<file path="src/rtl/fifo_rx_pkg.sv">
// fifo_rx_pkg: shared types and constants for the receive-side byte FIFO.
package fifo_rx_pkg;

  localparam int unsigned BYTE_BITS = 8;

  // Byte assembly states
  typedef enum logic {
    IDLE,
    SHIFT
  } fsm_rx;

  // Index of the next bit position within the byte being assembled
  typedef logic [2:0] bit_idx_t;

endpackage

</file>
<file path="src/rtl/fifo_rx_if.sv">
// fifo_rx_if: APB read-slave signal bundle for fifo_rx.
interface fifo_rx_if;
  import fifo_rx_pkg::*;

  logic                 psel;
  logic                 penable;
  logic                 pwrite;
  logic [BYTE_BITS-1:0] prdata;
  logic                 pready;
  logic                 pslverr;

  modport master (
    output psel, penable, pwrite,
    input  prdata, pready, pslverr
  );

  modport slave (
    input  psel, penable, pwrite,
    output prdata, pready, pslverr
  );

endinterface

</file>
<file path="src/rtl/fifo_rx_sipo.sv">
// fifo_rx_sipo: serial-in parallel-out byte assembler, LSB first.
// byte_done is a combinational pulse in the cycle the 8th bit is presented,
// with parallel_out already holding the complete byte.
module fifo_rx_sipo
  import fifo_rx_pkg::*;
(
  input  logic                 clk,
  input  logic                 reset,
  input  logic                 clear,
  input  logic                 shift_en,
  input  logic                 serial_in,
  output logic [BYTE_BITS-1:0] parallel_out,
  output logic                 byte_done
);

  bit_idx_t             bit_cnt;
  logic [BYTE_BITS-1:0] shreg;
  logic [BYTE_BITS-1:0] byte_nxt;

  // Merge the incoming bit into its position to form the candidate byte
  always_comb begin
    byte_nxt          = shreg;
    byte_nxt[bit_cnt] = serial_in;
  end

  assign parallel_out = byte_nxt;
  assign byte_done    = shift_en && (bit_cnt == 3'd7);

  // Bit counter and shift register; clear discards a partial byte
  always_ff @(posedge clk) begin
    if (reset || clear) begin
      bit_cnt <= '0;
      shreg   <= '0;
    end else if (shift_en) begin
      shreg   <= byte_nxt;
      bit_cnt <= bit_cnt + 3'd1;
    end
  end

endmodule

</file>
<file path="src/rtl/fifo_rx.sv">
// fifo_rx: receive-side byte FIFO. Assembles the demodulated bit stream into
// bytes, buffers them in a DEPTH-entry FIFO and serves them over a
// zero-wait-state APB read slave.
// Optional: define FIFO_RX_LEVEL_EN to add the registered `level` output.
module fifo_rx
  import fifo_rx_pkg::*;
#(
  parameter int unsigned WIDTH     = 8,
  parameter int unsigned DEPTH     = 64,
  parameter int unsigned PTR_WIDTH = $clog2(DEPTH)
) (
  input  logic           clk,
  input  logic           reset,
  input  logic           data_in,
  input  logic           bit_valid,
  input  logic           en_rx,
  fifo_rx_if.slave       apb,
  output logic           mem_state,
  output logic           overflow
`ifdef FIFO_RX_LEVEL_EN
  ,
  output logic [PTR_WIDTH:0] level
`endif
);

  logic [WIDTH-1:0]   mem [DEPTH];
  logic [PTR_WIDTH:0] wr_ptr, rd_ptr;
  logic [PTR_WIDTH:0] wr_ptr_nxt, rd_ptr_nxt;
  fsm_rx              state, state_nxt;

  logic                 full, empty;
  logic                 rd_access, wr_access;
  logic                 pop, push_req, push_ok;
  logic                 clear, shift_en;
  logic [BYTE_BITS-1:0] rx_byte;

  fifo_rx_sipo u_sipo (
    .clk          (clk),
    .reset        (reset),
    .clear        (clear),
    .shift_en     (shift_en),
    .serial_in    (data_in),
    .parallel_out (rx_byte),
    .byte_done    (push_req)
  );

  assign full  = (wr_ptr[PTR_WIDTH-1:0] == rd_ptr[PTR_WIDTH-1:0]) &&
                 (wr_ptr[PTR_WIDTH] != rd_ptr[PTR_WIDTH]);
  assign empty = (wr_ptr == rd_ptr);
  assign mem_state = !empty;

  assign rd_access = apb.psel && apb.penable && !apb.pwrite;
  assign wr_access = apb.psel && apb.penable && apb.pwrite;
  assign pop       = rd_access && !empty;
  // A pop in the same cycle frees the slot the push lands in
  assign push_ok   = push_req && (!full || pop);

  // APB read data and error response
  always_comb begin
    apb.prdata  = '0;
    apb.pready  = 1'b1;
    apb.pslverr = wr_access || (rd_access && empty);
    if (pop) apb.prdata = mem[rd_ptr[PTR_WIDTH-1:0]];
  end

  // Assembly FSM next state; assembly runs only while SHIFT and en_rx hold
  always_comb begin
    state_nxt = state;
    clear     = 1'b1;
    shift_en  = 1'b0;
    case (state)
      IDLE: begin
        if (en_rx) state_nxt = SHIFT;
      end
      SHIFT: begin
        if (!en_rx) begin
          state_nxt = IDLE;
        end else begin
          clear    = 1'b0;
          shift_en = bit_valid;
        end
      end
      default: state_nxt = IDLE;
    endcase
  end

  // Assembly FSM state register
  always_ff @(posedge clk) begin
    if (reset) state <= IDLE;
    else       state <= state_nxt;
  end

  // Pointer advance
  always_comb begin
    wr_ptr_nxt = wr_ptr;
    rd_ptr_nxt = rd_ptr;
    if (push_ok) wr_ptr_nxt = wr_ptr + 1'b1;
    if (pop)     rd_ptr_nxt = rd_ptr + 1'b1;
  end

  // Pointer registers
  always_ff @(posedge clk) begin
    if (reset) begin
      wr_ptr <= '0;
      rd_ptr <= '0;
    end else begin
      wr_ptr <= wr_ptr_nxt;
      rd_ptr <= rd_ptr_nxt;
    end
  end

  // FIFO storage write (contents not reset)
  always_ff @(posedge clk) begin
    if (push_ok) mem[wr_ptr[PTR_WIDTH-1:0]] <= rx_byte;
  end

  // Sticky overflow: a dropped byte sets it, a successful read clears it
  always_ff @(posedge clk) begin
    if (reset)                      overflow <= 1'b0;
    else if (push_req && !push_ok)  overflow <= 1'b1;
    else if (pop)                   overflow <= 1'b0;
  end

`ifdef FIFO_RX_LEVEL_EN
  // Occupancy, registered alongside the pointers
  always_ff @(posedge clk) begin
    if (reset) level <= '0;
    else       level <= wr_ptr_nxt - rd_ptr_nxt;
  end
`endif

endmodule

</file>
<file path="src/flat_wrapper.sv">
// flat-port wrapper written by rule: the top's interface ports become plain ports
module fifo_rx_flat import fifo_rx_pkg::*;
#(
  parameter int unsigned WIDTH     = 8,
  parameter int unsigned DEPTH     = 64,
  parameter int unsigned PTR_WIDTH = $clog2(DEPTH)
)
  (clk, reset, data_in, bit_valid, en_rx, mem_state, overflow, apb_psel, apb_penable, apb_pwrite, apb_prdata, apb_pready, apb_pslverr);
  fifo_rx_if apb_i ();
  input  logic clk;
  input  logic reset;
  input  logic data_in;
  input  logic bit_valid;
  input  logic en_rx;
  output logic mem_state;
  output logic overflow;
  input wire logic [$bits(apb_i.psel)-1:0] apb_psel;
  input wire logic [$bits(apb_i.penable)-1:0] apb_penable;
  input wire logic [$bits(apb_i.pwrite)-1:0] apb_pwrite;
  output wire logic [$bits(apb_i.prdata)-1:0] apb_prdata;
  output wire logic [$bits(apb_i.pready)-1:0] apb_pready;
  output wire logic [$bits(apb_i.pslverr)-1:0] apb_pslverr;
  assign apb_i.psel = apb_psel;
  assign apb_i.penable = apb_penable;
  assign apb_i.pwrite = apb_pwrite;
  assign apb_prdata = apb_i.prdata;
  assign apb_pready = apb_i.pready;
  assign apb_pslverr = apb_i.pslverr;
  fifo_rx #(.WIDTH(WIDTH), .DEPTH(DEPTH), .PTR_WIDTH(PTR_WIDTH)) u_core (.clk(clk), .reset(reset), .data_in(data_in), .bit_valid(bit_valid), .en_rx(en_rx), .apb(apb_i), .mem_state(mem_state), .overflow(overflow));
endmodule
</file>
<file path="config.mk">
export PLATFORM = ihp-sg13g2
export DESIGN_NAME = fifo_rx_flat
export DESIGN_NICKNAME = d
export VERILOG_FILES = /design/src/rtl/fifo_rx_pkg.sv /design/src/rtl/fifo_rx_if.sv /design/src/rtl/fifo_rx_sipo.sv /design/src/rtl/fifo_rx.sv /design/src/flat_wrapper.sv
export SDC_FILE = /design/constraint.sdc
export NUM_CORES = 1
export LEC_CHECK = 0
export BUFFER_PORTS_ARGS = -buffer_cell sg13g2_buf_2
export CORE_ASPECT_RATIO = 1.75
export CORE_UTILIZATION = 51
export DETAILED_ROUTE_END_ITERATION = 6
export GPL_TIMING_DRIVEN = 0
export PLACE_DENSITY = 0.69
export SYNTH_ARGS = -nofsm -noshare
export SYNTH_HDL_FRONTEND = slang
export SYNTH_SLANG_ARGS = --single-unit
</file>
<file path="constraint.sdc">
create_clock -name clk -period 3.66 [get_ports clk]
set_clock_uncertainty 0.15 [all_clocks]
set_input_delay 0 -clock clk [delete_from_list [all_inputs] [get_ports clk]]
set_output_delay 0 -clock clk [all_outputs]
set_load 0.005 [all_outputs]
</file>
[Word-level counts from Yosys, hierarchy flattened]
Memories as Yosys holds them, arrays and structs flattened. A register that Yosys moved wholly into a read port is not among the register bits.
Cells that the tools add are included.
Word-level totals
  register bits after elaboration: 27
  output and inout port bits: 12
  RAM bits: 512
  bits of input ports: 8
  word-level logic and storage cells: 49
  memories: 1
Cells by class
  $add $sub $neg: 3
  reductions and logical operators: 18
  multiplexer cells: 15
  equal/unequal tests: 4
  magnitude comparators: 2
Memories
  u_core.mem: words 64, bits a word 8, read ports 1, clocked after memory_dff 1, wr ports 1, RTL line fifo_rx.sv:26  | logic [WIDTH-1:0] mem [DEPTH];
Operators with widths (number)
  adder 7 x 1 -> 7 bit (second input constant): 2
  2-to-1 mux 6 bit: 2
  logical AND 1 bit: 10
  2-to-1 mux 1 bit: 10
  bitwise mux 8 bit: 1
  2-to-1 mux 8 bit: 1
  equality test 7 bit: 1
  equality test 6 bit: 1
  zero test 1 bit: 4
  less-than comparator 3 x 4 -> 1 bit (second input constant): 1
  adder 3 x 1 -> 3 bit (second input constant): 1
  demux 1 bit (select 3 bit): 1
  equality test 3 bit (second input constant): 1
  >= comparator 3 x 1 -> 1 bit (second input constant): 1
  logical OR 1 bit: 3
  nonzero test 2 bit: 1
  != test 1 bit: 1

[Logic depth before layout (Yosys ltp)]
Gate-level depths: netlist (run 1).
  word-level depth: 8
  gate-level depth with buffers: 11
  gate-level depth less buffers: 7

[By module]
From an unflattened synthesis (run 1), not the netlist that was laid out.
Unflattened totals
  cells, all modules: 1770
  area total of the unflattened synthesis: 48297.4 µm²
Modules (own cells, without submodules)
  fifo_rx: cells each 1700, times used 1, seq. area each 26160.0 µm², area each 47058.2 µm²
  fifo_rx_sipo: cells each 70, times used 1, seq. area each 538.9 µm², area each 1239.2 µm²

[Worst setup path after synthesis (run 1)]
Ideal clock, no wire load.
  path kind: reg-to-output
  start point: register with a tool-made name
  end point: output apb_prdata[4]
  stages on the path, launching flop included: 8
  arrival time: 1330 ps
  buffers on the path: 3
  setup slack: 2180 ps
  cell sequence: dfrbpq_1 buf_2 buf_4 buf_2 mux4_1 mux4_1 mux4_1 and2_1
RTL lines
  end: declaration: RTL line flat_wrapper.sv:20  | output wire logic [$bits(apb_i.prdata)-1:0] apb_prdata;

==> run summary, run 1 <==
Setup repair after global routing left no endpoint under its margin. For this design, the sink count on the clock tree is 545. For the maximum clock frequency, the log shows 296 MHz. The tools report the number of filler instances in the final layout as 4615.

After detailed routing, the number of remaining DRC violations is 0. The total area inside the core boundary comes to 94200 um^2. The critical path is of the reg -> out type. The floorplan step defined a die boundary enclosing 119000 um^2. Of all cell types, the one taking the most synthesized area is dfrbpq_1.

For the number of diodes added for antenna fixing, the log shows 0. The clock tree synthesis step divided the H-tree into 4 levels. The number of cells on the worst reg-to-reg path is 13.

The logs give 3303 for the final net count and 14.8% for the global-route usage over all layers. The final count of hold timing violations was 0; the post-layout minimum cycle time was 3380 ps. The via count of the first global-routing pass was 21600.

The effective utilization at floorplan was 51.5%. At the pin with the least slew margin, the transition time is 780 ps. The required time of the critical path came out at 3510 ps. TritonCTS built the clock tree. The sum of routed wire length over all layers was 136 mm; the power density over cell area was 240 nW/um^2. Pin placement for this block handled 20 I/O pins. The logs give 860 ps for the reg-to-reg setup timing slack and 86 for the number of buffers created by CTS. After synthesis, flip-flops and latches occupy 55.1% of the total area. The maximum ir drop on the vdd rail was 0.0113 V. The number of vias per cell was 6.93. The count of synthesis-stage warnings from yosys came out at 1. At the end of routability-driven placement, the weighted congestion stood at 0.521. The register bit total from synthesis was 545. The run gives 0 as the tap cell instance count. Number of search-and-repair iterations in the first detailed-routing pass: 7.

After routing the design area is 58200 um^2. In the finished design, the share of the clock period the worst path needs comes to 92.4%. Of all nets on the critical path, the largest fanout is 8. The buffer type at the clock tree root was buf_16.

Cells fill 61.8% of the core in the end. Measured against its own limit, the worst slew margin works out to 68.9%. The clock passes through at most 3 buffers.

After global routing the overflow that remains totals 0. After detailed routing, the average wire length per cell comes to 41.1 um. The worst setup path is captured at a primary output.

Summing every instance area after synthesis gives 48500 um^2. The number of antenna violations at the first check in global routing was 0; the gate count after technology mapping was 2495. The number of vias after detailed routing was 22900; the cell row count was 107. The cell area after placement is 53600 um^2, and the fraction of layout cells with a size suffix above 1 is 10.2%.

Setup violations remaining at the end of the flow were counted as 0. The run gives 0 as the number of max-cap violations. The logs give 2160 for the number of violations reported at the end of detailed-routing iteration 0 and 107 mm for the sum of net half-perimeters after detailed placement. In this run the horizontal extent of the chip is 268 um.

The area growth from synthesis to layout is 20.0%. The count of antenna-violating nets left after detailed routing was 0. The startpoint identified for the worst hold timing path is apb_psel. After synthesis, the netlist uses 37 different library cells. The commonest cells after synthesis are dfrbpq_1, nand2_1, o21ai_1.

The first-pass GRT wire length came out at 190 mm. In the post-synthesis netlist, the biggest area contributors are dfrbpq_1, mux4_1, o21ai_1. For the final routed database, the setup TNS stands at 0 ps.

The tools report the static leakage as 2.62 uW. The share of synthesized area in the top cell type comes to 55.1%. The most frequently used flop master after synthesis was dfrbpq_1. For the latest clock arrival within the worst-skew pair, the log shows 330 ps.

The critical path data arrival time is 3230 ps. The min-delay analysis places its worst path in the category in -> out. Entering global routing, the biggest net connects 17 pins. The run finished, with violations left. The beginning of the worst register-to-register path is u_core.u_sipo.bit_cnt[1]. The post-synthesis area per instance was 19.4 um^2; the die boundary height was 443 um. Buffers placed on the I/O ports in this run total 16. For the count of pins over their slew limit, the log shows 0. The checks that failed: max-fanout violations.

The type of element launching the critical path was a flip-flop. Most common cell in the synthesized netlist: dfrbpq_1. The number of instances on the worst hold path was 4; the clock transition at the registers of the reported paths was 30 ps. Once the clock tree was built, the setup fixing pass inserted 0 buffers.

For the number of max-fanout violations in the final report, the log shows 1.
-- critical path: stages (launching register included) --
cell,delay [ps]
dfrbpq_1,170
buf_2,90
buf_4,130
buf_1,360
buf_8,200
buf_2,300
buf_2,230
buf_1,470
mux4_1,380
mux4_1,240
nand2_1,60
nand3_1,130
buf_2,120
-- placed cells by master, fill, tap and decap left out, types with 6 or more instances in the layout --
cell,n
tiehi,546
dfrbpq_1,545
nand2_1,535
o21ai_1,520
buf_1,232
buf_2,143
mux4_1,139
buf_16,98
nor2_1,82
nand3_1,77
nand4_1,67
buf_4,62
mux2_1,39
inv_1,29
buf_8,25
a21oi_1,24
nand2b_1,23
nor3_1,19
and2_1,16
xor2_1,11
nor2b_1,11
xnor2_1,8
and3_1,6
nor4_1,6
dlygate4sd3_1,6
-- path summary, 6_finish.rpt --
check / to
setup / recovery: apb_prdata[5]
hold / removal: apb_pslverr
setup reg to reg: u_core.mem[41][7]
hold reg to reg: u_core.mem[21][3]
-- flip-flops by register name, indices dropped and copies added (netlist names), named ones only --
register and cells:
u_core.mem 512, u_core.u_sipo.shreg 8, u_core.rd_ptr 7, u_core.wr_ptr 7, u_core.u_sipo.bit_cnt 3, u_core.overflow 1
u_core.state 1
-- metrics by stage --
step,hold WS (ps),cells,worst slack [ps],power (uW)
6_report,57.9,3306,278,14000
5_1_grt,61.1,3306,38.2,14200
4_1_cts,47.6,3306,6.29,13900
3_5_place_dp,46.5,3201,149,8230
3_3_place_gp,45.3,3056,1230,8220
2_1_floorplan,-87.2,3040,2180,8210
-- what timing repair did --
action	in CTS	in global routing
hold buffers	6	0
endpoints found under the setup margin	7	6
pin swaps	0	0
gates resized for setup	4	3
hold endpoints to repair	12	0
-- power breakdown --
| group | switching, uW | internal (uW) | total, uW |
|---|---|---|---|
| Sequential | 0.272 | 8070 | 8070 |
| Combinational | 95.6 | 10.3 | 106 |
| Clock | 1920 | 3880 | 5800 |
-- logic make-up after synthesis --
family / share of synthesized area [%]
AND/OR/NAND/NOR: 14.4
buffers and inverters: 7.08
other: 0.0150
XOR/XNOR: 0.569
AO/OA/AOI/OAI: 10.5
flip-flops: 55.1
multiplexers: 12.4
-- routing by layer --
| metal | part of all wire [%] | track usage, % | vias up | wire length (um) |
|---|---|---|---|---|
| Metal1 | - | - | 10300 | - |
| Metal2 | 50 | 39.0 | 11100 | 68500 |
| Metal3 | 36 | 18.7 | 1466 | 49100 |
| Metal4 | 13 | 4.13 | 28 | 18200 |
| Metal5 | 0.16 | 0 | - | 217 |
-- final cells by class --
class	instances	area, um^2	share of cell area (%)
clock inverters	1	5.44	0.00935
clock buffers	98	4450	7.64
repair buffers	167	1310	2.25
inverters	30	171	0.293
multi-input cells	1618	18300	31.5
tie cells	546	3960	6.81
flip-flops and latches	545	26700	45.9
plain buffers	301	3260	5.60
Power figures use the tool's default switching activity.
==> run 2: changes to the inputs <==
--- a/config.mk
+++ b/config.mk
@@ -11,6 +11,7 @@
 export DETAILED_ROUTE_END_ITERATION = 6
 export GPL_TIMING_DRIVEN = 0
 export PLACE_DENSITY = 0.69
+export REMOVE_ABC_BUFFERS = 1
 export SYNTH_ARGS = -nofsm -noshare
 export SYNTH_HDL_FRONTEND = slang
 export SYNTH_SLANG_ARGS = --single-unit
==> run 2 against run 1 <==
Effect of this change:
- the flow still finishes with violations (max-fanout violations)
- cell count shrank 6.4%
- fmax shrank 0.44%
- routed wire length shrank 15%
- core utilization shrank 2.8 points
- sequential share of layout area grew 2.2 points
- count of clock-buffer cells in the layout is the same
- design area shrank 4.5%
- die area is the same
- via count shrank 6.8%
- critical endpoint is now u_core.mem[19][5]
==> run summary, run 2 (synthesis results as in run 1) <==
The post-layout minimum cycle time was 3400 ps (was 3380 ps). The critical path data arrival time was 3410 ps (was 3230 ps). Start point of the worst min-delay path: apb_psel (unchanged). The setup-violating endpoint count in the final report came out at 0 (unchanged). The tools report the cell row count as 107 (unchanged). The die boundary height is 443 um (unchanged), and the number of max-fanout violations in the final report is 1 (unchanged). The die extent in x is 268 um (unchanged).

The count of port buffers added during placement is 18 (was 16), and the final net count is 3091 (was 3303). For the count of pins over their slew limit, the log shows 0 (unchanged). The number of buffers created by CTS came out at 86 (unchanged). The number of diodes added for antenna fixing was 0 (unchanged); the area enclosed by the die boundary was 119000 um^2 (unchanged). Buffer count from post-CTS setup fixing: 0 (unchanged). The sum of routed wire segments on Metal2 was 59.4 mm (was 68.5 mm); the flip-flop count of the largest register, all copies and words added was 512 (unchanged). The number of vias per cell is 6.90 (was 6.93). The portion of the clock cycle consumed by the worst path in the final layout is 92.8% (was 92.4%), and the number of top-level design ports is 20 (unchanged). The share of the core filled with cells in the final layout is 59.0% (was 61.8%), and the area growth from synthesis to layout is 14.6% (was 20.0%). The static leakage was 2.74 uW (was 2.62 uW).

The logs give 4 (unchanged) for the number of H-tree branching levels and 0 (unchanged) for the number of max-cap violations. The end of the worst hold path is apb_pslverr (unchanged). Commonest non-fill, non-tap cells in the layout: tiehi, dfrbpq_1, nand2_1, o21ai_1, buf_1 (unchanged).

The tools report the buffer type at the clock tree root as buf_16 (unchanged). The run gives 0 (was 4) as the number of gates resized after CTS. Number of instances on the worst hold path: 4 (unchanged). The beginning of the worst register-to-register path is u_core.wr_ptr[0] (was u_core.u_sipo.bit_cnt[1]).

For the total length of routed Metal3 wires, the log shows 45.4 mm (was 49.1 mm). Power density over cell area: 251 nW/um^2 (was 240 nW/um^2). The maximum ir drop on the vdd rail is 0.0115 V (was 0.0113 V), and the total congestion overflow after global routing is 0 (unchanged). The effective utilization at floorplan was 51.5% (unchanged); the tap cell instance count was 0 (unchanged).

Category of the worst setup path capture point: a flip-flop (was a primary output). For the routed length on Metal4, the log shows 11.0 mm (was 18.2 mm). The tools report the type of element launching the critical path as a flip-flop (unchanged). Setup repair after global routing left no endpoint under its margin. Via count of the first global-routing pass: 20500 (was 21600). The number of sinks handled by clock tree synthesis was 545 (unchanged); the number of antenna violations at the first check in global routing was 2 (was 0). Uppermost metal layer occupied by signal nets: Metal5 (unchanged). The run gives 4700 (was 4615) as the number of filler instances in the final layout.

Endpoint of the worst register-to-register path: u_core.mem[19][5] (was u_core.mem[41][7]). The run gives 0 (unchanged) as the count of antenna-violating nets left after detailed routing. TritonCTS built the clock tree. For the number of search-and-repair iterations in the first detailed-routing pass, the log shows 5 (was 7).

Maximum fanout encountered on the critical timing path: 8 (unchanged). The clock transition at the registers of the reported paths is 20 ps (was 30 ps). The flow ran to the end, but the final reports show violations. The area of the core region is 94200 um^2 (unchanged). For the required time of the critical path, the log shows 3670 ps (was 3510 ps). The latest clock arrival within the worst-skew pair is 340 ps (was 330 ps), and the sum of routed wire length over all layers is 116 mm (was 136 mm). The logs give 1830 (was 2160) for the number of violations reported at the end of detailed-routing iteration 0 and 17 (unchanged) for the largest net degree at the start of global routing.

The tools report the filler-free cell count of the finished design as 3094 (was 3306). The run gives 87.8 mm (was 107 mm) as the sum of net half-perimeters after detailed placement. The wire length per cell was 37.6 um (was 41.1 um); the global-route usage over all layers was 12.6% (was 14.8%). Violated checks: max-fanout violations (unchanged).

For the reg-to-reg setup timing slack, the log shows 260 ps (was 860 ps). The final count of hold timing violations was 0 (unchanged); the logic depth of the worst register-to-register path was 11 (was 13). Kind of critical path: reg -> reg (was reg -> out). Number of remaining DRC errors: 0 (unchanged). The maximum count of clock buffers along a single path is 3 (unchanged). The worst min-delay path class is in -> out (unchanged). The fraction of layout cells with a size suffix above 1 came out at 4.01% (was 10.2%). The run gives 168 mm (was 190 mm) as the first-pass GRT wire length.

The count of placed standard cells including taps was 2988 (was 3201). The relative slew slack came out at 74.0% (was 68.9%). The leading cell type in the layout, fill and taps excluded was tiehi (unchanged). The routability congestion estimate is 0.474 (was 0.521), and the actual slew at the worst max-slew pin is 653 ps (was 780 ps). The logs give 294 MHz (was 296 MHz) for the maximum clock frequency and 21400 (was 22900) for the number of vias after detailed routing.
-- run 2: changes by cell type in the layout (fill, tap and decap cells not counted), sizes merged --
| cell | before | now |
|---|---|---|
| buf | 560 | 347 |
| dlygate4sd3 | 6 | 7 |
-- run 2: power breakdown --
part | internal (uW) | switching [uW] | total [uW]
clock | 3880 | 1880 | 5770
combinational | 10.2 | 92.5 | 103
sequential | 8070 | 0.264 | 8070
total | 12000 | 1970 | 13900
-- run 2: final cells by class --
type / count / area, um^2 / area share (%)
sequential: 545 / 26700 / 48.0
multi-input combinational: 1618 / 18300 / 33.0
clock buffer: 98 / 4450 / 8.00
tie: 546 / 3960 / 7.13
timing repair buffer: 256 / 1950 / 3.52
inverter: 30 / 171 / 0.307
clock inverter: 1 / 5.44 / 0.00979
-- run 2: timing repair --
action	in CTS	in global routing
hold buffers	7	0
endpoints found under the setup margin	0	0
hold endpoints to repair	16	0
-- run 2: worst max-delay path by stage --
stage	from	to	slack, ps	cells past startpoint
floorplan	flip-flop	apb_prdata[4]	-1110	6
global placement	flip-flop	apb_prdata[7]	-3210	6
detailed placement	u_core.wr_ptr[0]	u_core.mem[59][7]	380	11
CTS	flip-flop	apb_prdata[6]	360	12
global route	u_core.wr_ptr[0]	u_core.mem[19][5]	80	11
finish	u_core.wr_ptr[0]	u_core.mem[19][5]	260	11
-- run 2: through the flow --
stage | power (uW) | hold WS (ps) | instance area [um^2] | setup WS [ps] | TNS [ps]
after floorplan | 8200 | -97.3 | 49200 | -1110 | -8000
after global placement | 8210 | 34.5 | 49300 | -3210 | -995550
after detailed placement | 8220 | 53.2 | 51000 | 377 | 0
after CTS | 13900 | 22.7 | 55600 | 360 | 0
after global routing | 14200 | 11.3 | 55600 | 77.3 | 0
final | 13900 | 51.5 | 55600 | 263 | 0
-- run 2: critical path, stage by stage (launching register included) --
cell      delay (ps)
dfrbpq_1         250
buf_1            220
buf_1            290
inv_1             80
buf_1            220
buf_1            240
buf_1            250
nor3_2           240
buf_1            290
buf_1            300
nand3_1          500
o21ai_1          200
-- run 2: per-layer routing --
layer   vias up  GRT usage, %
Metal3     1148          17.5
Metal4       49          1.77
Metal5        -             0
Metal1     9878             -
Metal2    10300          33.1
==> run 3: changes to the inputs <==
--- a/config.mk
+++ b/config.mk
@@ -7,10 +7,9 @@
 export LEC_CHECK = 0
 export BUFFER_PORTS_ARGS = -buffer_cell sg13g2_buf_2
 export CORE_ASPECT_RATIO = 1.75
-export CORE_UTILIZATION = 51
+export CORE_UTILIZATION = 45
 export DETAILED_ROUTE_END_ITERATION = 6
 export GPL_TIMING_DRIVEN = 0
-export PLACE_DENSITY = 0.69
 export REMOVE_ABC_BUFFERS = 1
 export SYNTH_ARGS = -nofsm -noshare
 export SYNTH_HDL_FRONTEND = slang
==> run 3 against run 2 <==
Effect of this change:
- the flow still finishes with violations (max-fanout violations)
- hold slack worse by 2.5 ps
- fmax down 0.66%
- routed wire length down 0.40%
- sequential power about the same
- design area about the same
- critical endpoint is now u_core.mem[55][4]
- highest routed layer unchanged
- setup slack worse by 23 ps
==> run summary, run 3 (synthesis results as in run 1) <==
The number of top-level design ports was 20 (unchanged); the routability congestion estimate was 0.476 (was 0.474). Flip-flop count of the largest register, all copies and words added: 512 (unchanged). Critical-path cell list: buf_1 > buf_1 > buf_1 > xor2_1 > nor4_2 > nand4_1 > buf_1 > buf_1 > buf_1 > nand4_1 > buf_1 > buf_1 > nand2b_1 > o21ai_1 (was buf_1 > buf_1 > inv_1 > buf_1 > buf_1 > buf_1 > nor3_2 > buf_1 > buf_1 > nand3_1 > o21ai_1). Sequential cell area: 26700 um^2 (unchanged). The number of gates resized after CTS was 0 (unchanged); the via count of the first global-routing pass was 20400 (was 20500). The number of filler instances in the final layout is 5755 (was 4700), and the fraction of layout cells with a size suffix above 1 is 4.01% (about the same). The logs give 107000 um^2 (was 94200 um^2) for the area of the core region and 1 (unchanged) for the number of max-fanout violations in the final report.

The leading cell type in the layout, fill and taps excluded is tiehi (unchanged). The number of vias after detailed routing was 21000 (was 21400); the sum of routed wire segments on Metal2 was 61.5 mm (was 59.4 mm). The count of pins over their slew limit is 0 (unchanged).

The count of antenna-violating nets left after detailed routing is 0 (unchanged). The type of element launching the critical path was a flip-flop (unchanged). The run finished, with violations left. The effective utilization at floorplan is 45.4% (was 51.5%). The total congestion overflow after global routing came out at 0 (unchanged). The library cell contributing the largest single delay on the critical path was nand2b_1 (was nand3_1). The maximum ir drop on the vdd rail is 0.0103 V (was 0.0115 V), and the die boundary height is 469 um (was 443 um).

The latest clock arrival within the worst-skew pair is 330 ps (was 340 ps), and the sum of routed wire length over all layers is 116 mm (about the same). Cell with the most instances on the worst path: buf_1 (unchanged). The worst min-delay path class is in -> out (unchanged). The area growth from synthesis to layout was 14.7% (was 14.6%); the number of violations reported at the end of detailed-routing iteration 0 was 1773 (was 1830). Commonest non-fill, non-tap cells in the layout: tiehi, dfrbpq_1, nand2_1, o21ai_1, buf_1 (unchanged). The tools report the required time of the critical path as 3690 ps (was 3670 ps). Number of search-and-repair iterations in the first detailed-routing pass: 5 (unchanged). The post-route cell area was 55600 um^2 (about the same). TritonCTS built the clock tree. The number of remaining DRC errors was 0 (unchanged); the number of buffers created by CTS was 86 (unchanged). The final count of hold timing violations was 0 (unchanged). Setup repair after global routing left no endpoint under its margin. The run gives 240 ps (was 260 ps) as the reg-to-reg setup timing slack. The actual slew at the worst max-slew pin was 685 ps (was 653 ps); the area enclosed by the die boundary was 133000 um^2 (was 119000 um^2). The uppermost metal layer occupied by signal nets was Metal5 (unchanged). The count of port buffers added during placement is 18 (unchanged). The cell row count came out at 114 (was 107).

The kind of critical path was reg -> reg (unchanged). The cell area after placement is 51000 um^2 (about the same). Maximum fanout encountered on the critical timing path: 8 (unchanged). The biggest cell delay along the critical path is 330 ps (was 500 ps), and the tap cell instance count is 0 (unchanged).

The critical path data arrival time is 3450 ps (was 3410 ps), and the maximum count of clock buffers along a single path is 3 (unchanged). Maximum clock frequency: 292 MHz (was 294 MHz). The run gives 0 (unchanged) as the number of diodes added for antenna fixing. The tools report the share of the core filled with cells in the final layout as 52.1% (was 59.0%).

Violated checks: max-fanout violations (unchanged). The number of vias per cell came out at 6.79 (was 6.90). The count of placed standard cells including taps is 2987 (was 2988), and the clock transition at the registers of the reported paths is 20 ps (about the same). The largest net degree at the start of global routing was 17 (unchanged); the number of sinks handled by clock tree synthesis was 545 (unchanged).

Sum of net half-perimeters after detailed placement: 87.9 mm (was 87.8 mm). The category of the worst setup path capture point is a flip-flop (unchanged). The wire length per cell came out at 37.4 um (was 37.6 um). Portion of the clock cycle consumed by the worst path in the final layout: 93.4% (was 92.8%).

The post-layout minimum cycle time was 3420 ps (was 3400 ps); the routed length on Metal4 was 9.37 mm (was 11.0 mm). The run gives 11.3% (was 12.6%) as the global-route usage over all layers. Die extent in x: 283 um (was 268 um). The tools report the number of antenna violations at the first check in global routing as 0 (was 2). Dominant delay contributor by cell family on the critical path: buffers and inverters (unchanged).

The logs give 0 (unchanged) for the setup-violating endpoint count in the final report and 0 (unchanged) for the buffer count from post-CTS setup fixing. The total buffers and inverters traversed by the critical path is 8 (unchanged), and the power density over cell area is 251 nW/um^2 (about the same). The static leakage is 3.51 uW (was 2.74 uW), and the combined area of the multi-input logic cells is 18300 um^2 (unchanged). The tools report the buffer type at the clock tree root as buf_16 (unchanged). The total length of routed Metal3 wires was 44.6 mm (was 45.4 mm); the first-pass GRT wire length was 167 mm (was 168 mm). For the relative slew slack, the log shows 72.7% (was 74.0%). The tools report the final net count as 3092 (was 3091).

The number of H-tree branching levels is 4 (unchanged), and the filler-free cell count of the finished design is 3095 (was 3094). The number of max-cap violations came out at 0 (unchanged).
run 3: cell types whose count changed in the layout (fill, tap and decap cells not counted):
cell / previous run / this run
dlygate4sd3_1: 7 / 9
buf_1: 231 / 230
run 3: worst paths after layout:
path,start,endpoint,cells past startpoint
setup / recovery,u_core.wr_ptr[0],u_core.mem[55][4],14
hold / removal,apb_psel,apb_pslverr,4
setup reg to reg,u_core.wr_ptr[0],u_core.mem[55][4],14
hold reg to reg,u_core.mem[7][0],u_core.mem[7][0],2
run 3: tightest hold or removal path, stage by stage:
cell	delay (ps)
buf_2	60
nand2_1	40
a21oi_1	30
buf_2	70
run 3: layout make-up:
class,count,share of cell area (%)
clock inverters,1,0.00979
flip-flops and latches,545,48.0
inverters,30,0.307
tie cells,546,7.13
clock buffers,98,7.99
repair buffers,257,3.56
multi-input cells,1618,33.0
run 3: through the flow:
| stage | power, uW | hold WS (ps) | worst slack, ps | TNS (ps) |
|---|---|---|---|---|
| 5_1_grt | 14100 | 50.0 | 129 | 0 |
| 3_3_place_gp | 8210 | 45.9 | -3370 | -1079130 |
| 6_report | 13900 | 49.0 | 241 | 0 |
| 4_1_cts | 13900 | 34.3 | 291 | 0 |
| 2_1_floorplan | 8200 | -97.3 | -1110 | -8000 |
| 3_5_place_dp | 8220 | 27.1 | 310 | 0 |
run 3: what timing repair did:
action                     in CTS  in global routing
hold endpoints to repair       20                  0
hold buffers                    9                  0
setup endpoints to repair       0                  0
run 3: layer usage:
layer / global-route usage, % / vias to the layer above
Metal1: - / 9873
Metal2: 29.9 / 10100
Metal3: 15.5 / 1025
Metal4: 1.26 / 31
Metal5: 0.0181 / -
run 3: power breakdown:
| part | switching (uW) | internal [uW] |
|---|---|---|
| Combinational | 91.3 | 10.5 |
| Sequential | 0.206 | 8070 |
| Clock | 1880 | 3880 |
| Total | 1970 | 12000 |
